## config.mk

```make
export PLATFORM = asap7
export DESIGN_NAME = csr_trap_unit_flat
export DESIGN_NICKNAME = d
export VERILOG_FILES = /design/src/rtl/csr_trap_if.sv /design/src/rtl/csr_trap_unit.sv /design/src/flat_wrapper.sv
export SDC_FILE = /design/constraint.sdc
export NUM_CORES = 1
export LEC_CHECK = 0
export ABC_AREA = 1
export BUFFER_PORTS_ARGS = -buffer_cell BUFx2_ASAP7_75t_R
export CAP_MARGIN = 25
export CORE_MARGIN = 1.5
export CORE_UTILIZATION = 58
export CORNER = BC
export DETAILED_ROUTE_END_ITERATION = 10
export PLACE_DENSITY = 0.83
export SYNTH_ARGS = -nofsm -noshare
export SYNTH_HDL_FRONTEND = slang
export SYNTH_SLANG_ARGS = --single-unit
```

## constraint.sdc

```tcl
# times in ps, capacitances in fF
create_clock -name clk -period 585 [get_ports clk]
set_input_delay 87.75 -clock clk [delete_from_list [all_inputs] [get_ports clk]]
set_output_delay 87.75 -clock clk [all_outputs]
set_load 2 [all_outputs]
```

## src/rtl/csr_trap_if.sv

```systemverilog
// Pipeline <-> CSR/trap unit bus.
//   master : execute-stage side (drives CSR access, mret, pc, stall; receives
//            read data and the redirect request)
//   slave  : csr_trap_unit side
interface csr_trap_if;
    logic        stall;
    logic        csr_reg_r;
    logic        csr_reg_wr;
    logic        is_mret;
    logic [11:0] csr_addr;
    logic [31:0] csr_wdata;
    logic [31:0] pc;
    logic [31:0] csr_rdata;
    logic        epc_taken;
    logic [31:0] epc;

    modport master (
        output stall,
        output csr_reg_r,
        output csr_reg_wr,
        output is_mret,
        output csr_addr,
        output csr_wdata,
        output pc,
        input  csr_rdata,
        input  epc_taken,
        input  epc
    );

    modport slave (
        input  stall,
        input  csr_reg_r,
        input  csr_reg_wr,
        input  is_mret,
        input  csr_addr,
        input  csr_wdata,
        input  pc,
        output csr_rdata,
        output epc_taken,
        output epc
    );
endinterface

```

## src/rtl/csr_trap_unit.sv

```systemverilog
// Machine-mode CSR file and trap responder.
// Executes CSRRW (old value returned combinationally on csr_rdata), samples the
// timer and external interrupts through a synchronizer, and raises a redirect
// (epc_taken/epc) for trap entry or MRET in the same cycle.
// Ports:
//   clk, rst          clock and asynchronous active-high reset
//   timer_intr        level timer interrupt, asynchronous to clk
//   ext_intr          level external interrupt, asynchronous to clk
//   bus (slave)       stall, csr_reg_r, csr_reg_wr, is_mret, csr_addr,
//                     csr_wdata, pc in; csr_rdata, epc_taken, epc out
module csr_trap_unit #(
    parameter logic [31:0] RESET_MTVEC = 32'h0000_0000,
    parameter int unsigned SYNC_STAGES = 2
) (
    input  logic        clk,
    input  logic        rst,
    input  logic        timer_intr,
    input  logic        ext_intr,
    csr_trap_if.slave   bus
);

    localparam logic [11:0] ADDR_MSTATUS = 12'h300;
    localparam logic [11:0] ADDR_MIE     = 12'h304;
    localparam logic [11:0] ADDR_MTVEC   = 12'h305;
    localparam logic [11:0] ADDR_MEPC    = 12'h341;
    localparam logic [11:0] ADDR_MCAUSE  = 12'h342;
    localparam logic [11:0] ADDR_MIP     = 12'h344;

    localparam logic [3:0]  CAUSE_TIMER  = 4'd7;
    localparam logic [3:0]  CAUSE_EXT    = 4'd11;
    localparam logic [1:0]  MODE_VECTOR  = 2'b01;

    // Architectural state
    logic        mstatus_mie;
    logic        mstatus_mpie;
    logic        mie_mtie;
    logic        mie_meie;
    logic [31:0] mtvec_q;
    logic [31:2] mepc_q;
    logic [31:0] mcause_q;

    // Interrupt synchronizers
    logic [SYNC_STAGES-1:0] timer_sync;
    logic [SYNC_STAGES-1:0] ext_sync;
    logic                   mip_mtip;
    logic                   mip_meip;

    // Combinational decode
    logic        pend_timer;
    logic        pend_ext;
    logic        trap_c;
    logic        mret_c;
    logic        wr_en;
    logic [3:0]  cause_c;
    logic [31:0] trap_base;
    logic [31:0] trap_target;
    logic [31:0] mstatus_val;
    logic [31:0] mie_val;
    logic [31:0] mip_val;
    logic [31:0] rd_val;

    // Double/triple-flop synchronizer on each asynchronous interrupt level
    always_ff @(posedge clk or posedge rst) begin
        if (rst) begin
            timer_sync <= '0;
            ext_sync   <= '0;
        end else begin
            timer_sync[0] <= timer_intr;
            ext_sync[0]   <= ext_intr;
            for (int i = 1; i < int'(SYNC_STAGES); i++) begin
                timer_sync[i] <= timer_sync[i-1];
                ext_sync[i]   <= ext_sync[i-1];
            end
        end
    end

    assign mip_mtip = timer_sync[SYNC_STAGES-1];
    assign mip_meip = ext_sync[SYNC_STAGES-1];

    // Packed views of the sparse CSRs
    assign mstatus_val = {24'd0, mstatus_mpie, 3'd0, mstatus_mie, 3'd0};
    assign mie_val     = {20'd0, mie_meie, 3'd0, mie_mtie, 7'd0};
    assign mip_val     = {20'd0, mip_meip, 3'd0, mip_mtip, 7'd0};

    // Trap / mret qualification; MRET pre-empts a pending interrupt
    assign pend_timer = mstatus_mie & mie_mtie & mip_mtip;
    assign pend_ext   = mstatus_mie & mie_meie & mip_meip;
    assign trap_c     = (pend_timer | pend_ext) & ~bus.stall & ~bus.is_mret;
    assign mret_c     = bus.is_mret & ~bus.stall;
    assign cause_c    = pend_ext ? CAUSE_EXT : CAUSE_TIMER;

    // A trapped instruction is flushed, so its CSR write must not land
    assign wr_en      = bus.csr_reg_wr & ~bus.stall & ~trap_c;

    // Vectored mode offsets the base by 4*cause
    assign trap_base   = {mtvec_q[31:2], 2'b00};
    assign trap_target = (mtvec_q[1:0] == MODE_VECTOR)
                       ? trap_base + {26'd0, cause_c, 2'b00}
                       : trap_base;

    // CSR read mux (pre-write value)
    always_comb begin
        rd_val = 32'd0;
        unique case (bus.csr_addr)
            ADDR_MSTATUS: rd_val = mstatus_val;
            ADDR_MIE:     rd_val = mie_val;
            ADDR_MTVEC:   rd_val = mtvec_q;
            ADDR_MEPC:    rd_val = {mepc_q, 2'b00};
            ADDR_MCAUSE:  rd_val = mcause_q;
            ADDR_MIP:     rd_val = mip_val;
            default:      rd_val = 32'd0;
        endcase
    end

    // Outputs are gated by rst so a reset mid-trap drops them immediately
    always_comb begin
        bus.csr_rdata = 32'd0;
        bus.epc_taken = 1'b0;
        bus.epc       = 32'd0;
        if (!rst) begin
            if (bus.csr_reg_r) begin
                bus.csr_rdata = rd_val;
            end
            if (trap_c) begin
                bus.epc_taken = 1'b1;
                bus.epc       = trap_target;
            end else if (mret_c) begin
                bus.epc_taken = 1'b1;
                bus.epc       = {mepc_q, 2'b00};
            end
        end
    end

    // CSR state: software writes first, then trap/mret side effects
    always_ff @(posedge clk or posedge rst) begin
        if (rst) begin
            mstatus_mie  <= 1'b0;
            mstatus_mpie <= 1'b0;
            mie_mtie     <= 1'b0;
            mie_meie     <= 1'b0;
            mtvec_q      <= RESET_MTVEC;
            mepc_q       <= 30'd0;
            mcause_q     <= 32'd0;
        end else begin
            if (wr_en) begin
                unique case (bus.csr_addr)
                    ADDR_MSTATUS: begin
                        mstatus_mie  <= bus.csr_wdata[3];
                        mstatus_mpie <= bus.csr_wdata[7];
                    end
                    ADDR_MIE: begin
                        mie_mtie <= bus.csr_wdata[7];
                        mie_meie <= bus.csr_wdata[11];
                    end
                    ADDR_MTVEC:  mtvec_q  <= bus.csr_wdata;
                    ADDR_MEPC:   mepc_q   <= bus.csr_wdata[31:2];
                    ADDR_MCAUSE: mcause_q <= bus.csr_wdata;
                    default: ;
                endcase
            end
            if (trap_c) begin
                mepc_q       <= bus.pc[31:2];
                mcause_q     <= {1'b1, 27'd0, cause_c};
                mstatus_mpie <= mstatus_mie;
                mstatus_mie  <= 1'b0;
            end
            // Takes precedence over any same-cycle mstatus write
            if (mret_c) begin
                mstatus_mie  <= mstatus_mpie;
                mstatus_mpie <= 1'b1;
            end
        end
    end

    // Bits that are architecturally ignored
    logic unused_bits;
    assign unused_bits = ^{bus.pc[1:0], bus.csr_wdata[1:0]};

endmodule

```

## src/flat_wrapper.sv

```systemverilog
// flat-port wrapper written by rule: the top's interface ports become plain ports
module csr_trap_unit_flat 
#(
    parameter logic [31:0] RESET_MTVEC = 32'h0000_0000,
    parameter int unsigned SYNC_STAGES = 2
)
  (clk, rst, timer_intr, ext_intr, bus_stall, bus_csr_reg_r, bus_csr_reg_wr, bus_is_mret, bus_csr_addr, bus_csr_wdata, bus_pc, bus_csr_rdata, bus_epc_taken, bus_epc);
  csr_trap_if bus_i ();
  input  logic clk;
  input  logic rst;
  input  logic timer_intr;
  input  logic ext_intr;
  input wire logic [$bits(bus_i.stall)-1:0] bus_stall;
  input wire logic [$bits(bus_i.csr_reg_r)-1:0] bus_csr_reg_r;
  input wire logic [$bits(bus_i.csr_reg_wr)-1:0] bus_csr_reg_wr;
  input wire logic [$bits(bus_i.is_mret)-1:0] bus_is_mret;
  input wire logic [$bits(bus_i.csr_addr)-1:0] bus_csr_addr;
  input wire logic [$bits(bus_i.csr_wdata)-1:0] bus_csr_wdata;
  input wire logic [$bits(bus_i.pc)-1:0] bus_pc;
  output wire logic [$bits(bus_i.csr_rdata)-1:0] bus_csr_rdata;
  output wire logic [$bits(bus_i.epc_taken)-1:0] bus_epc_taken;
  output wire logic [$bits(bus_i.epc)-1:0] bus_epc;
  assign bus_i.stall = bus_stall;
  assign bus_i.csr_reg_r = bus_csr_reg_r;
  assign bus_i.csr_reg_wr = bus_csr_reg_wr;
  assign bus_i.is_mret = bus_is_mret;
  assign bus_i.csr_addr = bus_csr_addr;
  assign bus_i.csr_wdata = bus_csr_wdata;
  assign bus_i.pc = bus_pc;
  assign bus_csr_rdata = bus_i.csr_rdata;
  assign bus_epc_taken = bus_i.epc_taken;
  assign bus_epc = bus_i.epc;
  csr_trap_unit #(.RESET_MTVEC(RESET_MTVEC), .SYNC_STAGES(SYNC_STAGES)) u_core (.clk(clk), .rst(rst), .timer_intr(timer_intr), .ext_intr(ext_intr), .bus(bus_i));
endmodule
```

==> results of run 1 <==
[per-stage QoR]
step           hold WS [ps]  area, µm²  std cells
2_1_floorplan          30.8        118       1038
5_1_grt                29.5        130       1254
3_3_place_gp           31.0        128       1238
4_1_cts                28.7        130       1254
6_report               29.5        130       1254
3_5_place_dp           31.3        128       1238
[power groups by stage]
stage	clock network (mW)	logic (mW)	registers, mW
after floorplan	0	0.229	0.355
after global placement	0	0.269	0.355
after detailed placement	0	0.272	0.357
after CTS	0.158	0.273	0.349
after global routing	0.165	0.288	0.353
final	0.158	0.274	0.349
[worst register-to-register path: cells and delay by family (launching register included)]
family | cells | stage delay [ps]
buffers and inverters | 1 | 50
DFF | 1 | 59
and+or+nand+nor | 5 | 199
AOI/OAI and AO/OA | 2 | 51
[sequential cells by signal (all words and copies together), names as in the netlist, 2 cells and up]
name and count:
u_core.ext_sync 2, u_core.mcause_q 32, u_core.mepc_q 30, u_core.mtvec_q 32, u_core.timer_sync 2
[area by class of cell]
class / instances / area [µm²]
tie cells: 104 / 4.55
clock inverters: 4 / 0.350
inverters: 150 / 6.62
flip-flops and latches: 102 / 38.7
well taps: 102 / 2.97
multi-input cells: 629 / 63.7
fillers: 1116 / 62.3
clock buffers: 12 / 1.44
repair buffers: 151 / 11.2
[per-layer routing]
layer	vias to the layer above	track usage	part of all wire
M1	3303	-	-
M2	4683	0.254	0.34
M3	658	0.225	0.49
M4	112	0.0244	0.13
M5	0	0.0346	0.046
M6	0	0	0
M7	-	0	0
[placed cells by master (no fill, tap or decap), drive strengths merged, types with 2 or more instances in the layout]
master,n
OR3,4
NOR2,111
OR2,10
INV,154
BUF,163
TIELO,2
AOI21,65
AND2,23
AND4,2
OAI21,49
FA,2
AO21,83
XOR2,2
TIEHI,102
OR4,10
NAND3,14
OA21,39
AOI22,11
DFFASRHQN,102
NAND2,144
OA22,20
AND3,27
OAI22,2
NOR3,9
[final timing paths]
| kind | from | slack, ps | endpoint | cells after the start |
|---|---|---|---|---|
| min in group asynchronous | rst | 99 | u_core.mstatus_mpie | 3 |
| worst max-delay path | u_core.mie_meie | 105 | bus_epc[25] | 12 |
| worst min register to register | u_core.ext_sync[0] | 29 | u_core.ext_sync[1] | 1 |
| worst min-delay path | u_core.ext_sync[0] | 29 | u_core.ext_sync[1] | 1 |
| worst max register to register | u_core.mie_meie | 222 | u_core.mtvec_q[25] | 8 |
| max in group asynchronous | rst | 414 | u_core.mcause_q[25] | 3 |
[logic make-up (layout without fill, tap and decap cells)]
group / Yosys count / in the layout / synth area share
buf+inv: 203 / 317 / 0.0942
xor+xnor: 2 / 2 / 0.00284
compound gates: 271 / 271 / 0.263
fa+ha+maj: 2 / 2 / 0.00361
other cells: 2 / 104 / 0.000774
flops: 102 / 102 / 0.342
simple gates: 354 / 354 / 0.293
==> qor.txt, run 1 <==
Clock Latency Late Sink = 50 ps
Final period utilization = 0.820
Die area = 288 µm²
# hold bufs at CTS = 0
Mapped Area = 113 µm²
CTS tree = done
Max stage delay on crit path = 60 ps
Routed length on M2 = 888 µm
Clock share of power = 0.202
Clock net sink count = 102
Number of gates resized after CTS = 0
List of most frequent post-synthesis cells = 148 x INVx1, 142 x NAND2x1, 109 x NOR2x1
Setup TNS = 0 ps
Data required, critical path = 497 ps
Asr flop ratio synth = 1.00
Final hold vios = 0
All-Layer GR Usage = 0.110
Synth top area cells = DFFASRHQNx1 34%, NAND2x1 11%, NOR2x1 8.4%, AOI21x1 6.7%, AO21x1 6.4%
Number of antenna diodes = 0
Final Skew = 3.42 ps
Power Internal = 0.489 mW
Worst path buffer plus inverter count = 2
# nets final = 1233
DR iter-0 viols = 168
Routed len/inst = 2.08 µm
Crit Path Category = reg -> out
Synth area leader = DFFASRHQNx1
Yosys cell types = 33
Critical Path Start Type = flop
Fmax = 2080 MHz
Unrepaired setup endpoints after global routing = false
GRT overflow = 0
Mapped Avg Cell Area = 0.121 µm²
First-pass detailed-route iteration total = 6
CTS buffer count = 9
Slowest cell on crit path = DFFASRHQNx1
Hold crit path type = reg -> reg
Gate power share = 0.351
Total Routed Length = 2.61 mm
Slew @ Worst Pin = 225 ps
Final Max Tran Viols = 0
Cell count after synthesis = 936
Sequential area share after synthesis = 0.342
Htree depth = 3
DRC = 0
Total power per unit cell area = 6030 mW/mm²
Final setup margin = 105 ps
Root buf cell = BUFx4
Die H = 17.0 µm
Number of global-route vias before repair = 8237
Yosys reg bits = 102
Cells along the critical path = NOR3x2 -> FAx1 -> FAx1 -> NOR2x1 -> NAND2x1 -> NOR2x1 -> NAND2x1 -> INVx1 -> AO21x1 -> NAND3x1 -> AOI21x1 -> BUFx2
Setup crit end kind = output pin
Worst-case clock buffer depth = 2
Post-layout min period = 480 ps
Synth top area share = 0.342
I/O Pins = 149
# setup viols final = 0
Max-cap violations = 0
Ys flop type = DFFASRHQNx1
M3 wire len = 1.27 mm
Crit path max-delay family = simple AND/OR/NAND/NOR gates
Flop pwr share = 0.447
CP arrival = 392 ps
Area growth from synthesis to layout = 14.5%
CP Max Fanout = 8
Peak supply drop = 0.00190 V
Largest net degree at the start of global routing = 111
M4 Wirelength = 329 µm
Post-DR vias/cell = 6.98
PortBufs = 144
Horiz. Die Dim = 17.0 µm
Post-DP HPWL = 1.93 mm
Share of cells above drive strength 1 = 0.234
Final RePlAce weighted congestion = 0.566
Leak pwr = 71.1 nW
Synth Warn # = 1
Via Count = 8756
Setup WS pre-CTS = 160 ps
Row cnt = 51
Most frequent cell after synthesis = INVx1
Final core utilization = 0.675
Clk pin slew, worst setup/hold paths = 22 ps
Status = completed
Sw Ratio = 0.374
Remaining antenna violation count after routing = 0
Power Total = 0.781 mW
Starting density of the core = 0.589
Global-route wire length before repair = 4.06 mm
Post-CTS Setup Bufs = 0
Relative slew slack = 0.296
Core ar. = 192 µm²
Sw Pwr = 0.292 mW
(Power assumes the default switching activity.)
==> run 2: changes to the inputs <==
Settings changed: CORE_UTILIZATION 58 to 52, PLACE_DENSITY 0.83 to 0.79.
Clock period 585 ps to 390 ps, I/O delays scaled along.
==> run 2 against run 1 <==
Combinational power grew 52%. Critical path depth did not move. Worst setup slack got worse by 97 ps. Power increased by 50%. Final cell count increased by 2.4%. Via count rose by 1.3%. Global-route usage fell by 0.62 points. Flip-flop and latch count is the same. Non-clock buffer count rose by 25. Largest cell class unchanged.
==> qor.txt, run 2 (synthesis results as in run 1) <==
Max-cap violations = 0
Die area = 315 µm²
Number of global-route vias before repair = 8188
CP Max Fanout = 5
PortBufs = 144
Clock Latency Late Sink = 51 ps
Non-Filler Cell Area, Final = 133 µm²
Crit path max-delay family = simple AND/OR/NAND/NOR gates
Die H = 17.7 µm
Final RePlAce weighted congestion = 0.576
DR iter-0 viols = 218
Hold slack = 3.90 ps
Cells along the critical path = NOR3x2 -> FAx1 -> FAx1 -> BUFx3 -> NOR2x1 -> AND4x1 -> NAND2x2 -> NOR2x2 -> AO21x1 -> NAND2x1 -> AOI21x1 -> BUFx3
Worst-case clock buffer depth = 2
Final Skew = 3.91 ps
Core ar. = 214 µm²
Global-route wire length before repair = 4.22 mm
Root buf cell = BUFx4
First-pass detailed-route iteration total = 4
Row cnt = 54
Final Max Tran Viols = 0
Total Routed Length = 2.74 mm
Final hold vios = 0
Remaining antenna violation count after routing = 0
Slew @ Worst Pin = 222 ps
Post-DP HPWL = 2.07 mm
Clock net sink count = 102
# setup viols final = 0
Number of antenna diodes = 0
Relative slew slack = 0.306
Final period utilization = 0.980
Peak supply drop = 0.00239 V
Unrepaired setup endpoints after global routing = true
# hold bufs at CTS = 0
Via Count = 8872
Power Total = 1.17 mW
Hold crit path type = in -> reg
Routed len/inst = 2.14 µm
Htree depth = 3
Data required, critical path = 332 ps
Max stage delay on crit path = 53 ps
Largest regs = u_core.mcause_q x32, u_core.mtvec_q x32, u_core.mepc_q x30
Setup crit end kind = output pin
Fmax = 2620 MHz
Post-DR vias/cell = 6.91
I/O Pins = 149
Crit Path Category = reg -> out
Share of cells above drive strength 1 = 0.257
Starting density of the core = 0.528
All-Layer GR Usage = 0.104
CP arrival = 324 ps
# nets final = 1258
Clk pin slew, worst setup/hold paths = 22 ps
DRC = 0
Critical Path Start Type = flop
CTS tree = done
Area of placed instances = 130 µm²
Post-layout min period = 382 ps
Total power per unit cell area = 8830 mW/mm²
GRT overflow = 0
Largest net degree at the start of global routing = 111
Worst path buffer plus inverter count = 2
Status = completed
Leak pwr = 75.4 nW
Area growth from synthesis to layout = 17.4%
CTS buffer count = 9
Slowest cell on crit path = DFFASRHQNx1
Horiz. Die Dim = 17.7 µm
Highest-count cells in the layout ignoring fill and taps = 147 x INVx1, 140 x BUFx2, 138 x NAND2x1
Commonest non-fill, non-tap cell in the layout = INVx1
## run 2: metrics by stage
stage | cells | utilization | setup WS (ps) | setup TNS (ps)
after floorplan | 1038 | - | 22.9 | 0
after global placement | 1258 | 0.605 | 39.7 | 0
after detailed placement | 1258 | 0.605 | 39.4 | 0
after CTS | 1278 | 0.616 | 0.485 | 0
after global routing | 1284 | 0.620 | -4.71 | -21.4
final | 1284 | 0.620 | 7.79 | 0
## run 2: final timing paths
path | from | end | slack [ps] | depth (start not counted)
min reg2reg | u_core.ext_sync[0] | u_core.ext_sync[1] | 30 | 1
min in group asynchronous | rst | u_core.mstatus_mpie | 30 | 3
max reg2reg | u_core.ext_sync[1] | u_core.mcause_q[20] | 62 | 8
max in group asynchronous | rst | u_core.mcause_q[24] | 284 | 3
min | timer_intr | u_core.timer_sync[0] | 4 | 1
max | u_core.ext_sync[1] | bus_epc[26] | 8 | 12
## run 2: timing repair
item / in CTS / in global routing
setup buffers: 5 / 6
setup endpoints to repair: 14 / 14
pin swaps: 2 / 10
resized for setup: 5 / 11
## run 2: cell type report
cell class                      instances  area, µm²
Clock buffer                           15       1.72
Fill cell                            1244       81.4
Inverter                              150       6.63
Multi-Input combinational cell        629       64.1
Sequential cell                       102       38.7
Tap cell                              108       3.15
Tie cell                              104       4.55
Timing Repair Buffer                  176       13.9
## run 2: worst reg2reg max path: stages (launching register included)
cell and delay [ps]:
DFFASRHQNx1 53, NOR3x2 20, BUFx3 24, OA21x2 25, NAND2x2 43, INVx4 38, NOR2x2 53, BUFx6f 32
AO21x1 29
## run 2: where the power goes
group,total [mW],switching [mW],internal (mW)
logic,0.416,0.253,0.162
clock network,0.233,0.127,0.105
registers,0.524,0.0473,0.476
total,1.17,0.428,0.744
## run 2: routing by layer
| metal | vias to the layer above | wire [µm] | track usage |
|---|---|---|---|
| M2 | 4749 | 981 | 0.246 |
| M6 | 0 | 0 | 0 |
| M1 | 3352 | - | - |
| M3 | 669 | 1310 | 0.206 |
| M7 | - | 0 | 0 |
| M5 | 0 | 106 | 0.0319 |
| M4 | 102 | 341 | 0.0247 |
==> run 3: changes to the inputs <==
Settings changed: ABC_AREA 1 to unset, PLACE_DENSITY 0.79 to 0.8.
==> run 3 against run 2 <==
Sequential power fell by 22%. Final area fell by 11%. Combinational power fell by 51%. Synthesized area fell by 11%. Non-clock buffer count fell by 4. Critical endpoint is now bus_epc[31]. Highest routed layer unchanged.
==> qor.txt, run 3 <==
Post-DP HPWL = 1.89 mm
Final period utilization = 0.987
DRC = 0
Data required, critical path = 332 ps
Yosys reg bits = 102
Flop pwr share = 0.485
Number of antenna diodes = 0
PortBufs = 144
Final core utilization = 0.621
Synth Warn # = 1
Total power per unit cell area = 7070 mW/mm²
Multi-input logic area = 56.0 µm²
Peak supply drop = 0.00260 V
Largest net degree at the start of global routing = 47
Total Routed Length = 2.58 mm
Unrepaired setup endpoints after global routing = true
Die area = 287 µm²
Leak pwr = 68.4 nW
Clock net sink count = 102
Yosys cell types = 36
Final hold vios = 0
Fmax = 2600 MHz
Cell count after synthesis = 722
# nets final = 1036
Synth top area share = 0.383
Post-DR vias/cell = 7.70
Htree depth = 3
Ys flop type = DFFASRHQNx1
DR iter-0 viols = 243
Row cnt = 51
Synth area leader = DFFASRHQNx1
Worst Reg-to-Reg Cells = 8
Largest regs = u_core.mcause_q x32, u_core.mtvec_q x32, u_core.mepc_q x30
Clock Latency Late Sink = 52 ps
Hold Path Cell Cnt = 2
Final Skew = 4.97 ps
Hold slack = 14.0 ps
# setup viols final = 0
Number of global-route vias before repair = 7478
List of most frequent post-synthesis cells = 102 x DFFASRHQNx1, 96 x NOR2x1, 81 x AO21x1
Sw Pwr = 0.296 mW
FF/Latch Area = 38.7 µm²
Most frequent cell after synthesis = DFFASRHQNx1
Global-route wire length before repair = 3.93 mm
M3 wire len = 1.22 mm
First-pass detailed-route iteration total = 4
I/O Pins = 149
Clock share of power = 0.274
Horiz. Die Dim = 16.9 µm
Slew @ Worst Pin = 110 ps
Power Total = 0.839 mW
Routed length on M2 = 864 µm
CTS tree = done
Remaining antenna violation count after routing = 0
Placed Instances = 1034
Hold_sp = timer_intr
Hold EP = u_core.timer_sync[0]
Post-layout min period = 385 ps
M4 Wirelength = 404 µm
Setup crit end kind = output pin
Worst path buffer plus inverter count = 2
All-Layer GR Usage = 0.107
Highest-count cells in the layout ignoring fill and taps = 143 x BUFx2, 102 x DFFASRHQNx1, 102 x TIEHIx1
Worst-case clock buffer depth = 2
Max-cap violations = 0
R2R setup slack = 96 ps
Final Max Tran Viols = 0
Area of placed instances = 116 µm²
GRT overflow = 0
Sequential area share after synthesis = 0.383
Routed len/inst = 2.44 µm
Die H = 16.9 µm
Hold crit path type = in -> reg
Gate power share = 0.241
Mapped Area = 101 µm²
Crit Path Category = reg -> out
Final RePlAce weighted congestion = 0.573
Cells along the critical path = OR3x1 -> INVx2 -> FAx1 -> FAx1 -> OR4x1 -> OR3x2 -> OR3x1 -> AO32x1 -> BUFx3
CP Max Fanout = 5
Mapped Avg Cell Area = 0.140 µm²
Area growth from synthesis to layout = 17.5%
CP arrival = 326 ps
Clk pin slew, worst setup/hold paths = 25 ps
Asr flop ratio synth = 1.00
Slowest cell on crit path = DFFASRHQNx1
CP Launch Point = u_core.mstatus_mie
Final setup margin = 5.21 ps
Sw Ratio = 0.353
Share of cells above drive strength 1 = 0.395
Commonest non-fill, non-tap cell in the layout = BUFx2
Power Internal = 0.543 mW
Worst r2r src = u_core.mie_meie
CTS buffer count = 9
Setup WS pre-CTS = 41.2 ps
Non-Filler Cell Area, Final = 119 µm²
Status = completed
Setup TNS = 0 ps
Core ar. = 191 µm²
Reg2reg end = u_core.mepc_q[18]
Critical Path Start Type = flop
Via Count = 8144
Non-Filler Instances = 1057
Crit path max-delay family = simple AND/OR/NAND/NOR gates
Max stage delay on crit path = 47 ps
Synth top area cells = DFFASRHQNx1 38%, OA22x2 8.9%, NOR2x1 8.3%, AO21x1 7.0%, OA21x2 4.4%
Relative slew slack = 0.658
Fill cells = 1089
Starting density of the core = 0.529
Root buf cell = BUFx4
[run 3: changes by cell type in the layout (fill, tap and decap cells not counted), moves of 14 or more]
cell and change:
NAND3x1 -14, OA22x2 +42, INVx1 -119, OAI21x1 -39, AND3x1 -20, AOI21x1 -63
OR3x1 +18, OR4x1 +22, XNOR2x2 +19, OAI22x1 +15, NAND2x1 -92
[run 3: layer usage]
metal,GRT usage,part of all wire
M2,0.252,0.33
M6,0,0
M3,0.212,0.47
M5,0.0243,0.036
M4,0.0375,0.16
M7,0,0
[run 3: cell type report]
type                    instances  area share
clock buffers                  10     0.00921
clock inverters                 6     0.00700
inverters                      30      0.0113
multi-input cells             531       0.472
flip-flops and latches        102       0.326
well taps                     102      0.0250
tie cells                     104      0.0383
repair buffers                172       0.112
[run 3: cells by family after synthesis]
group           synth area share
simple gates               0.244
compound gates             0.274
xor+xnor                  0.0302
buf+inv                   0.0622
flops                      0.383
other cells             0.000866
fa+ha+maj                0.00664
[run 3: power groups by stage]
stage          Combinational (mW)  Sequential, mW  Clock [mW]
2_1_floorplan               0.149           0.410           0
3_3_place_gp                0.196           0.416           0
3_5_place_dp                0.198           0.416           0
4_1_cts                     0.199           0.406       0.231
5_1_grt                     0.212           0.409       0.241
6_report                    0.202           0.407       0.230
[run 3: worst max-delay path by stage]
stage	endpoint	slack, ps	depth (start not counted)
after floorplan	bus_epc[11]	46	5
final	bus_epc[31]	5	9
after global placement	bus_epc[31]	43	9
after global routing	bus_epc[31]	-9	9
after CTS	bus_epc[31]	3	8
after detailed placement	bus_epc[31]	41	9
[run 3: repair_timing]
action                     CTS  global route
setup endpoints to repair   14             4
setup buffers                3             2
hold buffers                 0             2
hold endpoints to repair     0             2
resized for setup            2             3
pin swaps                    3             7
